### config.mk
export PLATFORM = ihp-sg13g2
export DESIGN_NAME = router_src_ingress
export DESIGN_NICKNAME = d
export VERILOG_FILES = /design/src/rtl/router_src_ingress.sv
export SDC_FILE = /design/constraint.sdc
export NUM_CORES = 1
export LEC_CHECK = 0
export BUFFER_PORTS_ARGS = -buffer_cell sg13g2_buf_2
export CAP_MARGIN = 15
export CORE_MARGIN = 20
export CORE_UTILIZATION = 62
export DETAILED_ROUTE_END_ITERATION = 12
export PLACE_DENSITY = 0.83
export SYNTH_ARGS = -nofsm -noshare
export SYNTH_HDL_FRONTEND = slang
export SYNTH_SLANG_ARGS = --single-unit
### constraint.sdc
create_clock -name clock -period 1.89 [get_ports clock]
set_input_delay 0 -clock clock [delete_from_list [all_inputs] [get_ports clock]]
set_output_delay 0 -clock clock [all_outputs]
set_load 0.01 [all_outputs]
### src/rtl/router_src_ingress.sv
// Source-side ingress for a packet router: frames header/payload/parity words,
// checks parity and length, drops packets for illegal destinations and queues
// accepted words with per-entry sideband (dest, sof, eof, err) in a FIFO.
module router_src_ingress #(
    parameter int unsigned DATA_W = 8,
    parameter int unsigned ADDR_W = 2,
    parameter int unsigned N_CHAN = 3,
    parameter int unsigned DEPTH  = 16
) (
    input  logic              clock,
    input  logic              reset,
    input  logic [DATA_W-1:0] data_in,
    input  logic              pkt_valid,
    output logic              busy,
    output logic              error,
    output logic [DATA_W-1:0] out_data,
    output logic [ADDR_W-1:0] out_dest,
    output logic              out_sof,
    output logic              out_eof,
    output logic              out_err,
    output logic              out_valid,
    input  logic              out_ready,
    output logic [15:0]       drop_cnt
);
    localparam int unsigned PtrW = $clog2(DEPTH);
    localparam int unsigned CntW = PtrW + 1;
    localparam int unsigned LenW = DATA_W - ADDR_W;
    localparam int unsigned EntW = DATA_W + ADDR_W + 3;
    localparam logic [ADDR_W:0] NChan = N_CHAN[ADDR_W:0];
    localparam logic [CntW-1:0] Full  = CntW'(DEPTH);

    typedef enum logic [1:0] {StSync, StIdle, StLoad, StDrop} state_e;

    state_e            state_q, state_d;
    logic [ADDR_W-1:0] dest_q, dest_d;
    logic [LenW-1:0]   len_q, len_d;
    logic [DATA_W-1:0] par_q, par_d;
    logic [15:0]       cnt_q, cnt_d;
    logic              error_q, error_d;
    logic [15:0]       drop_q, drop_d;

    logic [EntW-1:0]   mem_q [DEPTH];
    logic [PtrW-1:0]   wr_ptr_q, wr_ptr_d, rd_ptr_q, rd_ptr_d;
    logic [CntW-1:0]   count_q, count_d;
    logic [EntW-1:0]   head_q, head_d;

    logic              wr_en, wr_sof, wr_eof, wr_err, rd_en;
    logic [ADDR_W-1:0] wr_dest, hdr_dest;
    logic [EntW-1:0]   wr_word;

    assign hdr_dest = data_in[ADDR_W-1:0];
    assign wr_word  = {wr_err, wr_eof, wr_sof, wr_dest, data_in};

    // No pass-through: a read in the same cycle does not release a full FIFO.
    assign busy      = (count_q == Full) && ((state_q == StIdle) || (state_q == StLoad));
    assign out_valid = (count_q != '0);
    assign rd_en     = out_valid && out_ready;
    assign error     = error_q;
    assign drop_cnt  = drop_q;
    assign {out_err, out_eof, out_sof, out_dest, out_data} = head_q;

    // Framing FSM: next state, packet bookkeeping and FIFO write request.
    always_comb begin
        state_d = state_q;
        dest_d  = dest_q;
        len_d   = len_q;
        par_d   = par_q;
        cnt_d   = cnt_q;
        error_d = error_q;
        drop_d  = drop_q;
        wr_en   = 1'b0;
        wr_sof  = 1'b0;
        wr_eof  = 1'b0;
        wr_err  = 1'b0;
        wr_dest = dest_q;
        unique case (state_q)
            StSync: begin
                if (!pkt_valid) state_d = StIdle;
            end
            StIdle: begin
                if (pkt_valid && !busy) begin
                    error_d = 1'b0;
                    if ({1'b0, hdr_dest} < NChan) begin
                        wr_en   = 1'b1;
                        wr_sof  = 1'b1;
                        wr_dest = hdr_dest;
                        dest_d  = hdr_dest;
                        len_d   = data_in[DATA_W-1:ADDR_W];
                        par_d   = data_in;
                        cnt_d   = '0;
                        state_d = StLoad;
                    end else begin
                        state_d = StDrop;
                    end
                end
            end
            StLoad: begin
                if (!busy) begin
                    wr_en = 1'b1;
                    if (pkt_valid) begin
                        par_d = par_q ^ data_in;
                        if (cnt_q != 16'hFFFF) cnt_d = cnt_q + 16'd1;
                    end else begin
                        wr_eof  = 1'b1;
                        wr_err  = (par_q != data_in) || (cnt_q != 16'(len_q));
                        error_d = wr_err;
                        state_d = StIdle;
                    end
                end
            end
            StDrop: begin
                if (!pkt_valid) begin
                    state_d = StIdle;
                    if (drop_q != 16'hFFFF) drop_d = drop_q + 16'd1;
                end
            end
            default: state_d = StSync;
        endcase
    end

    // FIFO pointers, occupancy and the registered head word.
    always_comb begin
        wr_ptr_d = wr_ptr_q + PtrW'(wr_en);
        rd_ptr_d = rd_ptr_q + PtrW'(rd_en);
        count_d  = count_q + CntW'(wr_en) - CntW'(rd_en);
        head_d   = head_q;
        // When empty, head holds its last value so out_* stay stable.
        if (count_d != '0) begin
            if (count_q == CntW'(rd_en)) head_d = wr_word;
            else                         head_d = mem_q[rd_ptr_d];
        end
    end

    // State and control registers with synchronous reset.
    always_ff @(posedge clock) begin
        if (reset) begin
            state_q  <= StSync;
            dest_q   <= '0;
            len_q    <= '0;
            par_q    <= '0;
            cnt_q    <= '0;
            error_q  <= 1'b0;
            drop_q   <= '0;
            wr_ptr_q <= '0;
            rd_ptr_q <= '0;
            count_q  <= '0;
            head_q   <= '0;
        end else begin
            state_q  <= state_d;
            dest_q   <= dest_d;
            len_q    <= len_d;
            par_q    <= par_d;
            cnt_q    <= cnt_d;
            error_q  <= error_d;
            drop_q   <= drop_d;
            wr_ptr_q <= wr_ptr_d;
            rd_ptr_q <= rd_ptr_d;
            count_q  <= count_d;
            head_q   <= head_d;
        end
    end

    // FIFO storage; contents need no reset since pointers gate visibility.
    always_ff @(posedge clock) begin
        if (!reset && wr_en) mem_q[wr_ptr_q] <= wr_word;
    end

endmodule

After elaboration in Yosys (flattened, before gate mapping):

Memory sizes are Yosys's and may differ from the RTL's.
Index checks and enable logic that the tools add are counted.

* bits in registers: 77
* RAM bits: 208
* input bits: 12
* output and inout port bits: 32
* word-level logic and storage cells: 92
* memories kept: 1

Memories
* mem_q: words 16, bits a word 13, read ports 1, clocked after memory_dff 0, wr ports 1, RTL line 42 `logic [EntW-1:0] mem_q [DEPTH];`

* $add $sub $neg: 6
* order comparisons: 1
* eq/ne operators: 15
* muxes and demuxes: 37
* bitwise logic cells: 2
* reductions and logical operators: 19

Operators with widths (number)
* $mux W16: 5
* $add A16 B1 Y16 const B: 2
* $mux W8: 4
* $ne A16 B16 Y1 const B: 2
* $pmux W16 S2: 1
* $mux W1: 16
* $ne A16 B6 Y1: 1
* $pmux W8 S2: 1
* $mux W13: 1
* $mux W2: 6
* $reduce_bool A5 Y1: 2
* $add A4 B1 Y4: 2
* $ne A8 B8 Y1: 1
* $xor A8 B8 Y8: 1
* $ne A2 B1 Y1 const B: 3
* $ne A2 B2 Y1 const B: 3
* $pmux W2 S3: 1
* $reduce_and A3 Y1: 2
* $reduce_and A6 Y1: 1
* $add A5 B1 Y5: 1
* $eq A5 B1 Y1: 1
* $eq A5 B5 Y1 const B: 1
* $reduce_and A5 Y1: 1
* $sub A5 B1 Y5: 1
* other kinds (13): 20

Logic depth before layout (Yosys ltp):

Gate-level depths: netlist (run 1).

* depth after elaboration: 10
* depth in mapped cells: 12
* mapped depth without buffers: 7

Worst setup path after synthesis (run 1):

Ideal clock, no wire load.

* path type: flip-flop to flip-flop
* start point: register count_q[1]
* end point: register head_q[9]
* setup time: 0.125 ns
* arrival: 1.582 ns
* data required time: 1.765 ns
* slack: 0.183 ns
* stages on the path, launching flop included: 12
* path buffers: 4
* period minus slack after synthesis: 1.707 ns
* cell sequence: dfrbpq_1 > buf_16 > or4_1 > buf_4 > o21ai_1 > xor2_1 > buf_4 > buf_8 > mux2_1 > mux4_1 > a221oi_1 > a21oi_1

* cells in the longest elaborated chain, start to end: 9

RTL lines
* from (decl): RTL line 44 `logic [CntW-1:0] count_q, count_d;`
* from (signal assigned): RTL line 158 `count_q <= count_d;`
* $eq A5 B5 Y1: RTL line 55 `assign busy = (count_q == Full) && ((state_q == StIdle) || (state_q == StLoad));`
* $logic_and A1 B1 Y1: RTL line 55
* $logic_not A1 Y1
* $logic_and A1 B1 Y1: RTL line 81 `if (pkt_valid && !busy) begin`
* $mux W1: RTL line 81
* $pmux W1 S2: RTL line 76 `unique case (state_q)`
* $add A5 B1 Y5: RTL line 125 `count_d = count_q + CntW'(wr_en) - CntW'(rd_en);`
* $sub A5 B1 Y5: RTL line 125
* $reduce_bool A5 Y1: RTL line 128 `if (count_d != '0) begin`
* to (signal assigned): RTL line 147 `head_q <= '0;`
* to (signal assigned): RTL line 159 `head_q <= head_d;`
* to (decl): RTL line 45 `logic [EntW-1:0] head_q, head_d;`

Several ways; a longest one is shown, not always the timed one.
A chain may end at the register's enable or synchronous reset.

Final worst setup path (run 1):

* start point: register count_q[4]
* end point: register head_q[6]

Same word-level chain as after synthesis.

==> impl_metrics.toml, run 1 <==
[detailed_routing]
dr.pass1.iters = 4
drt_iter0_markers = 603
wire_per_inst_um = 29.2
vias = 10800
drt-metal2-wl_um = 26600
wirelength_um = 51100
route.detailed.drc = 0
ant_nets = 0
vias_per_cell = 6.19
metal3_length_um = 21500
wl_metal4_um = 2770

[power_and_ir_drop]
power.density_nw_per_um2 = 545
clockPowerShare_pct = 30.7
power_leakage_uw = 0.904
internal_power_uw = 13400
comb_power_share_pct = 17.9
switchingPower_uw = 3610
irDropWorstVdd_mv = 5.03
swShare_pct = 21.2
seq_power_share_pct = 51.4

[cells_and_area]
drive_above_1_share_pct = 8.97
fin_cells = 1750
utilization_pct = 73.9
num_antenna_cells = 0
stdcell_area_sq_um = 31200
nets = 1759
syn_to_final_growth_pct = 17.2

[synthesis]
syn_area_sq_um = 26600
netlist_instances = 1321
synth.distinct_cells = 42
synth-seq-cells = 285
synth_top_cell_by_area = "dfrbpq_1"
synth_ff_type = "dfrbpq_1"
yosys_warnings = 1
avgSynthCellArea_sq_um = 20.2
synth_top_area_share_pct = 52.4
synth.top_cells.by_area = "dfrbpq_1, mux2_1, mux4_1, o21ai_1, nand2_1"
synth-seq-area-share_pct = 52.4

[placed_design]
placed_area_sq_um = 28900
port-buffer-count = 43
dp_hpwl_um = 38100
dpl_worst_slack_ps = 12.3
dp.cells = 1684
place.gp.congestion = 0.473

[floorplan]
core-area_sq_um = 42200
initial_core_util_pct = 63.1
die_h_um = 247
io_pins = 44
num_tap_cells = 0
fp.dieArea_sq_um = 61100
rows = 54
dieWidth_um = 247

[clock_network]
htree_levels = 3
cts_tree = "done"
cts_buffer_depth = 3
cts_root_buf = "buf_8"
clock-sinks = 285
cts_buffers = 45
clk_latency_ps = 310
clkTransAtPathRegs_ps = 30

[sta]
setup_tns_ps = 0
finalHoldViolCount = 0
worst_pin_slew_ps = 400
setup_viol = 0
period_share_pct = 99.3
rsz0062_at_grt = "yes"
relSlewSlack_pct = 84.0
setup_slack_ps = 12.5
period_needed_ps = 1880
max_freq_mhz = 533
skew_ps = 6.62
fanout_violations = 0
report.final.slew_viol_count = 0

[worst_setup_path]
crit_path_max_fanout = 8
end_kind = "register"
critPathArrivalTime_ps = 2060
worst-setup-path-type = "register to register"
cp-start-kind = "register"
worst_ep_required_time_ps = 2070
reg2reg_depth = 11
reg2reg_slack_ps = 10

[status]
status = "finished clean"

[grt]
antenna_found_initial = 0
grt_max_degree = 9
grt.overflow.total = 0
grt_util_all_layers_pct = 10.9
grt_first_pass_wirelength_um = 78100
grt_pass1_vias = 10900

[min_path]
min_path_cells = 4
min_path_type = "input pin to register"

[run]
drv_cap = 0
## layout make-up
type	instances	area [sq um]
flip-flops and latches	285	14000
fillers	1730	11000
multi-input cells	884	11000
tie cells	285	2070
clock buffers	50	2050
repair buffers	218	1980
inverters	28	156
## sequential cells by signal, indices dropped and copies added (netlist names)
register	count
par_q	8
count_q	5
mem_q	208
state_q	2
wr_ptr_q	4
rd_ptr_q	4
error	1
dest_q	2
cnt_q	16
head_q	13
drop_cnt	16
len_q	6
## final timing paths
kind | start | end
setup / recovery | count_q[4] | head_q[6]
setup reg to reg | count_q[4] | head_q[6]
hold reg to reg | mem_q[11][4] | mem_q[11][4]
hold / removal | data_in[1] | par_q[1]
## power groups by stage
stage                     logic, uW  clock network (uW)  registers, uW
final                          3040                5230           8750
after detailed placement       2920                   0           8820
after global placement         2870                   0           8810
after CTS                      2960                5230           8750
after global routing           3250                5440           8770
after floorplan                2300                   0           8760
## per-layer routing
metal / part of all wire (%) / global-route usage (%)
Metal2: 52 / 28.0
Metal3: 42 / 16.5
Metal5: 0.25 / 0
Metal4: 5.4 / 0.406
## cells in the final DEF (no fill, tap or decap), drive strengths merged, types with 18 or more instances in the layout
cell type,synthesis,layout
nand2,133,133
dfrbpq,285,285
tiehi,1,285
nor3,22,22
nand3,26,26
nand4,18,18
xnor2,43,43
a21oi,41,41
mux4,27,27
inv,28,28
nor4,19,19
buf,123,259
mux2,203,203
o21ai,113,113
nor2b,19,19
nor2,111,111
## cells in the mapped netlist (3+ instances only)
cell type and number:
a221oi_1 9, nand2b_1 11, nand3_1 26, a21oi_1 40, mux2_1 195, a21o_1 4
a22oi_1 12, buf_4 23, xor2_1 17, inv_1 26, nor2b_1 18, o21ai_1 113
xnor2_1 43, nor2_1 106, or3_1 12, nor4_2 5, nor3_1 21, and4_1 5
nor4_1 14, mux2_2 8, and2_1 12, buf_16 3, buf_8 19, and3_1 8
dfrbpq_1 285, or4_1 7, nand3b_1 7, buf_2 30, nand2_1 131, nor2_2 5
nand4_1 18, buf_1 48, mux4_1 27
## stage by stage
stage | power [uW] | hold slack, ps
after global routing | 17500 | 23.4
after CTS | 17000 | 13.7
after floorplan | 11100 | 173
after global placement | 11700 | 211
final | 17000 | 45.3
after detailed placement | 11700 | 216
## worst max-delay path, cell delays in order (launching register included)
cell	delay (ps)
dfrbpq_1	170
or4_1	240
buf_2	120
o21ai_1	180
xor2_1	210
buf_8	130
buf_8	90
buf_4	110
mux2_1	170
o21ai_1	100
nor4_1	70
or3_1	150
## cell families (layout without fill, tap and decap cells)
| kind of cell | Yosys count | count (layout) | share of synthesized area, % |
|---|---|---|---|
| buffers and inverters | 151 | 296 | 6.36 |
| AND/OR/NAND/NOR | 415 | 415 | 13.7 |
| other | 1 | 285 | 0.0273 |
| multiplexers | 230 | 230 | 17.8 |
| AO/OA/AOI/OAI | 179 | 179 | 6.44 |
| XOR/XNOR | 60 | 60 | 3.27 |
| flip-flops | 285 | 285 | 52.4 |
## timing repair
| item | CTS | global route |
|---|---|---|
| setup buffers | 5 | 3 |
| endpoints found under the hold margin | 24 | 0 |
| hold buffers | 9 | 0 |
| pin swaps | 1 | 5 |
| setup endpoints to repair | 2 | 25 |
| resized for setup | 1 | 12 |
Power figures use the tool's default switching activity.
==> inputs of run 2 (changes only) <==
--- a/config.mk
+++ b/config.mk
@@ -5,11 +5,12 @@
 export SDC_FILE = /design/constraint.sdc
 export NUM_CORES = 1
 export LEC_CHECK = 0
-export BUFFER_PORTS_ARGS = -buffer_cell sg13g2_buf_2
 export CAP_MARGIN = 15
 export CORE_MARGIN = 20
-export CORE_UTILIZATION = 62
+export CORE_UTILIZATION = 63
 export DETAILED_ROUTE_END_ITERATION = 12
+export DONT_BUFFER_PORTS = 1
+export HOLD_SLACK_MARGIN = 0.02
 export PLACE_DENSITY = 0.83
 export SYNTH_ARGS = -nofsm -noshare
 export SYNTH_HDL_FRONTEND = slang
==> run 2 against run 1 <==
  * The flow now finishes with violations (negative setup slack)
  * First-iteration DRC count increased by 41%
  * Critical path depth decreased by 2
  * Cell count shrank 0.86%
==> impl_metrics.toml, run 2 (synthesized netlist as in run 1, its figures left out) <==
[cells_and_area]
num_antenna_cells = 0
stdcell_area_sq_um = 31100
syn_to_final_growth_pct = 16.8
fillers = 1570
largest_register = "mem_q"
nets = 1744
fin_cells = 1735
largest_register_ffs = 208
drive_above_1_share_pct = 7.20
final_cell_mix = "dfrbpq_1, tiehi, mux2_1, buf_1, nand2_1"

[worst_setup_path]
end_kind = "register"
cp-start-kind = "register"
worst-setup-path-type = "register to register"
crit_path_max_fanout = 4
critPathArrivalTime_ps = 2100
worst_ep_required_time_ps = 2080

[detailed_routing]
drt_iter0_markers = 848
wl_metal4_um = 4090
drt-metal2-wl_um = 27400
metal3_length_um = 23400
dr.pass1.iters = 5
wire_per_inst_um = 31.7
ant_nets = 0
vias_per_cell = 6.48
vias = 11200
wirelength_um = 55100
route.detailed.drc = 0

[floorplan]
num_tap_cells = 0
fp.dieArea_sq_um = 60300
dieWidth_um = 246
io_pins = 44
rows = 53
initial_core_util_pct = 64.8
die_h_um = 246
core-area_sq_um = 41100

[power_and_ir_drop]
internal_power_uw = 13400
irDropWorstVdd_mv = 10.4
power.density_nw_per_um2 = 550
clockPowerShare_pct = 30.8
seq_power_share_pct = 51.4
finalPower_uw = 17100
switchingPower_uw = 3740
swShare_pct = 21.9
comb_power_share_pct = 17.8
power_leakage_uw = 0.850

[run]
drv_cap = 0

[grt]
grt_first_pass_wirelength_um = 79800
grt_max_degree = 40
grt.overflow.total = 0
grt_pass1_vias = 10800
antenna_found_initial = 0
grt_util_all_layers_pct = 11.4

[placed_design]
placed_area_sq_um = 28300
dp.cells = 1627
port-buffer-count = 0
dp_hpwl_um = 37500
place.gp.congestion = 0.499

[sta]
skew_ps = 11.4
period_share_pct = 101
rsz0062_at_grt = "yes"
period_needed_ps = 1900
max_freq_mhz = 526
finalHoldViolCount = 0
setup_slack_ps = -11.9
fanout_violations = 0
worst_pin_slew_ps = 455
report.final.slew_viol_count = 0
setup_viol = 1
relSlewSlack_pct = 81.8

[clock_network]
clkTransAtPathRegs_ps = 30
cts_buffers = 45
clk_latency_ps = 310
cts_tree = "done"
cts_root_buf = "buf_8"
clock-sinks = 285
cts_buffer_depth = 3
htree_levels = 3

[status]
violations = "negative setup slack"
status = "finished, violations left"

[min_path]
min_path_type = "input pin to register"
-- run 2: stage by stage --
step	worst slack [ps]	hold slack [ps]	TNS, ps	utilization [%]
floorplan	183	173	0	-
global placement	82.3	76.3	0	69.0
detailed placement	47.4	81.2	0	69.0
CTS	13.9	37.2	0	75.0
global route	-121	59.8	-355	75.7
finish	-11.9	47.8	-11.9	75.7
-- run 2: area by class of cell --
cell class / count / area [sq um] / area share (%)
clock buffer: 50 / 2050 / 6.59
inverter: 28 / 156 / 0.502
sequential: 285 / 14000 / 44.9
tie: 285 / 2070 / 6.65
timing repair buffer: 203 / 1860 / 5.99
multi-input combinational: 884 / 11000 / 35.4
-- run 2: routing by layer --
metal / GRT usage, % / part of all wire (%) / vias to the layer above
Metal2: 28.7 / 50 / 5258
Metal1: - / - / 5385
Metal4: 0.755 / 7.4 / 19
Metal5: 0.0511 / 0.37 / -
Metal3: 17.5 / 42 / 586
-- run 2: what timing repair did --
action | CTS | global route
setup buffers | 1 | 9
pin swaps | 1 | 9
endpoints found under the hold margin | 158 | 0
endpoints found under the setup margin | 1 | 33
hold buffers | 24 | 0
gates resized for setup | 0 | 14
gates cloned | 0 | 0
-- run 2: final timing paths --
| path | from | to | slack (ps) | cells after the start |
|---|---|---|---|---|
| setup / recovery | drop_cnt[6] | drop_cnt[3] | -10 | 9 |
| hold / removal | data_in[1] | mem_q[3][1] | 50 | 3 |
| setup reg to reg | drop_cnt[6] | drop_cnt[3] | -10 | 9 |
| hold reg to reg | mem_q[8][1] | mem_q[8][1] | 280 | 2 |
-- run 2: worst max-delay path, stage by stage (launching register included) --
cell           delay, ps
dfrbpq_1             270
nand3_1              130
buf_4                110
nor4_2               270
a21oi_1              230
and3_1               160
nand2_1               60
xor2_1               110
nor2_1                50
dlygate4sd3_1        380
-- run 2: power by group through the flow --
stage | Combinational, uW | Clock [uW] | Sequential, uW
6_report | 3040 | 5260 | 8800
5_1_grt | 3220 | 5450 | 8820
4_1_cts | 2860 | 5230 | 8800
3_5_place_dp | 2780 | 0 | 8860
3_3_place_gp | 2740 | 0 | 8850
2_1_floorplan | 2300 | 0 | 8760
==> inputs of run 3 (changes only) <==
--- a/config.mk
+++ b/config.mk
@@ -5,6 +5,7 @@
 export SDC_FILE = /design/constraint.sdc
 export NUM_CORES = 1
 export LEC_CHECK = 0
+export ABC_AREA = 1
 export CAP_MARGIN = 15
 export CORE_MARGIN = 20
 export CORE_UTILIZATION = 63
==> run 3 against run 2 <==
  * The run still ends with negative setup slack unresolved
  * Worst hold slack improved by 35 ps
  * Clock skew decreased by 2.8 ps
  * First-iteration DRC count increased by 20%
  * Register-to-register slack got worse by 100 ps
  * Clock power about the same
  * Clock-buffer cell count unchanged
  * Utilization increased by 3.0 points
  * Routed wire length increased by 6.1%
  * Critical endpoint is now head_q[10]
==> impl_metrics.toml, run 3 <==
[status]
status = "finished, violations left"
violations = "negative setup slack"

[grt]
grt_first_pass_wirelength_um = 87700
grt_max_degree = 37
grt_util_all_layers_pct = 12.1
grt.overflow.total = 0
antenna_found_initial = 0
grt_pass1_vias = 12900

[min_path]
min_path_type = "input pin to register"

[sta]
max_freq_mhz = 499
setup_slack_ps = -115
relSlewSlack_pct = 87.1
rsz0062_at_grt = "yes"
report.final.slew_viol_count = 0
period_needed_ps = 2000
worst_pin_slew_ps = 324
setup_viol = 13
fanout_violations = 0
finalHoldViolCount = 0
hold_ws_ps = 83.2
period_share_pct = 106
skew_ps = 8.65

[synthesis]
yosysMostFrequentCell = "nand2_1"
synth_top_area_share_pct = 52.3
synth_top_cell_by_area = "dfrbpq_1"
yosys_warnings = 1
synth.distinct_cells = 29
avgSynthCellArea_sq_um = 14.3
synth-seq-cells = 285
synth.top_cells.by_area = "dfrbpq_1, nand2_1, nand3_1, o21ai_1, inv_1"
synth_ff_type = "dfrbpq_1"
ys_top_cells_by_count = "nand2_1, dfrbpq_1, inv_1, nand3_1, o21ai_1"
netlist_instances = 1869
synth-seq-area-share_pct = 52.3
syn_area_sq_um = 26700

[placed_design]
dp_hpwl_um = 41500
dpl_worst_slack_ps = -211
port-buffer-count = 0
place.gp.congestion = 0.493
placed_area_sq_um = 29400

[cells_and_area]
nets = 2335
largest_register = "mem_q"
stdcell_area_sq_um = 32400
syn_to_final_growth_pct = 21.4
num_antenna_cells = 0
utilization_pct = 78.8
largest_register_ffs = 208
final_common_cell = "nand2_1"
final_cell_mix = "nand2_1, tiehi, dfrbpq_1, nand3_1"
drive_above_1_share_pct = 8.90

[worst_setup_path]
critPathMaxStageDelay_ps = 190
worst_ep_required_time_ps = 2070
critPathArrivalTime_ps = 2190
slowest_stage = "dfrbpq_2"
path_common_cell = "nand3_1"
worst-setup-path-type = "register to register"
cp-start-kind = "register"
crit_path_max_fanout = 5
end_kind = "register"
crit_chain = "buf_8 -> nor2_2 -> nor2b_2 -> nand2_2 -> nand3_1 -> nand3_1 -> buf_2 -> a21oi_2 -> nand3_1 -> nand2_1 -> nand2_1 -> nand2_2 -> nand3_1 -> buf_2 -> buf_1 -> nand2_2 -> nor2_2 -> nor2_2"

[floorplan]
fp.dieArea_sq_um = 60500
io_pins = 44
dieWidth_um = 246
initial_core_util_pct = 64.9
core-area_sq_um = 41200
num_tap_cells = 0
die_h_um = 246
rows = 53

[detailed_routing]
drt_iter0_markers = 1017
vias = 13700
wire_per_inst_um = 25.1
wirelength_um = 58400
ant_nets = 0
route.detailed.drc = 0
vias_per_cell = 5.88
dr.pass1.iters = 5

[power_and_ir_drop]
power_leakage_uw = 0.760
internal_power_uw = 13600
switchingPower_uw = 4540
comb_power_share_pct = 23.1
swShare_pct = 25.0
finalPower_uw = 18200
power.density_nw_per_um2 = 560
clockPowerShare_pct = 28.8
seq_power_share_pct = 48.1
irDropWorstVdd_mv = 20.6

[clock_network]
cts_buffers = 45
clkTransAtPathRegs_ps = 30
cts_buffer_depth = 3
htree_levels = 3
cts_root_buf = "buf_8"
clk_latency_ps = 310
clock-sinks = 285
cts_tree = "done"

[run]
drv_cap = 0
-- run 3: stage by stage --
stage,setup TNS [ps],cells
6_report,-686,2326
5_1_grt,-3300,2326
4_1_cts,-5.66,2284
3_5_place_dp,-2240,2212
3_3_place_gp,-136,2212
2_1_floorplan,0,2153
-- run 3: layer usage --
layer / vias to the layer above / share of wire [%] / routed length (um) / track usage, %
Metal1: 6850 / - / - / -
Metal2: 6119 / 51 / 29700 / 31.3
Metal3: 700 / 41 / 24100 / 18.4
Metal4: 10 / 7.7 / 4520 / 0.265
Metal5: - / 0.072 / 42 / 0
-- run 3: final timing paths --
kind | start | to | slack, ps | depth (start not counted)
worst max register to register | count_q[0] | head_q[10] | -110 | 18
worst max-delay path | count_q[0] | head_q[10] | -110 | 18
worst min-delay path | data_in[1] | mem_q[5][8] | 80 | 5
worst min register to register | mem_q[2][11] | mem_q[2][11] | 290 | 2
-- run 3: final cells by class --
class | count | area, sq um
multi-input cells | 1221 | 10600
repair buffers | 262 | 2540
flip-flops and latches | 285 | 14000
fillers | 1676 | 8730
tie cells | 285 | 2070
clock buffers | 50 | 2050
inverters | 223 | 1230
-- run 3: kinds of logic (layout without fill, tap and decap cells) --
group | Yosys count | after routing | share of synthesized area (%)
simple gates | 918 | 918 | 28.1
buf+inv | 362 | 535 | 8.77
compound gates | 285 | 285 | 9.86
flops | 285 | 285 | 52.3
xor+xnor | 18 | 18 | 0.978
other cells | 1 | 285 | 0.0272
-- run 3: what timing repair did --
item	in CTS	in global routing
endpoints found under the hold margin	184	0
pin swaps	7	38
endpoints found under the setup margin	62	158
gates resized for setup	23	76
setup buffers	11	20
hold buffers	11	0
-- run 3: power groups by stage --
stage	clock (uW)	combinational, uW	sequential [uW]
global route	5440	4580	8760
detailed placement	0	3470	8770
floorplan	0	2350	8700
CTS	5230	3670	8720
global placement	0	3360	8760
finish	5230	4200	8730
-- run 3: critical path: cells and delay by family, from the launching register on --
family          cells  cell delay, ps
buf+inv             4             440
flops               1             190
simple gates       13            1180
compound gates      1              90
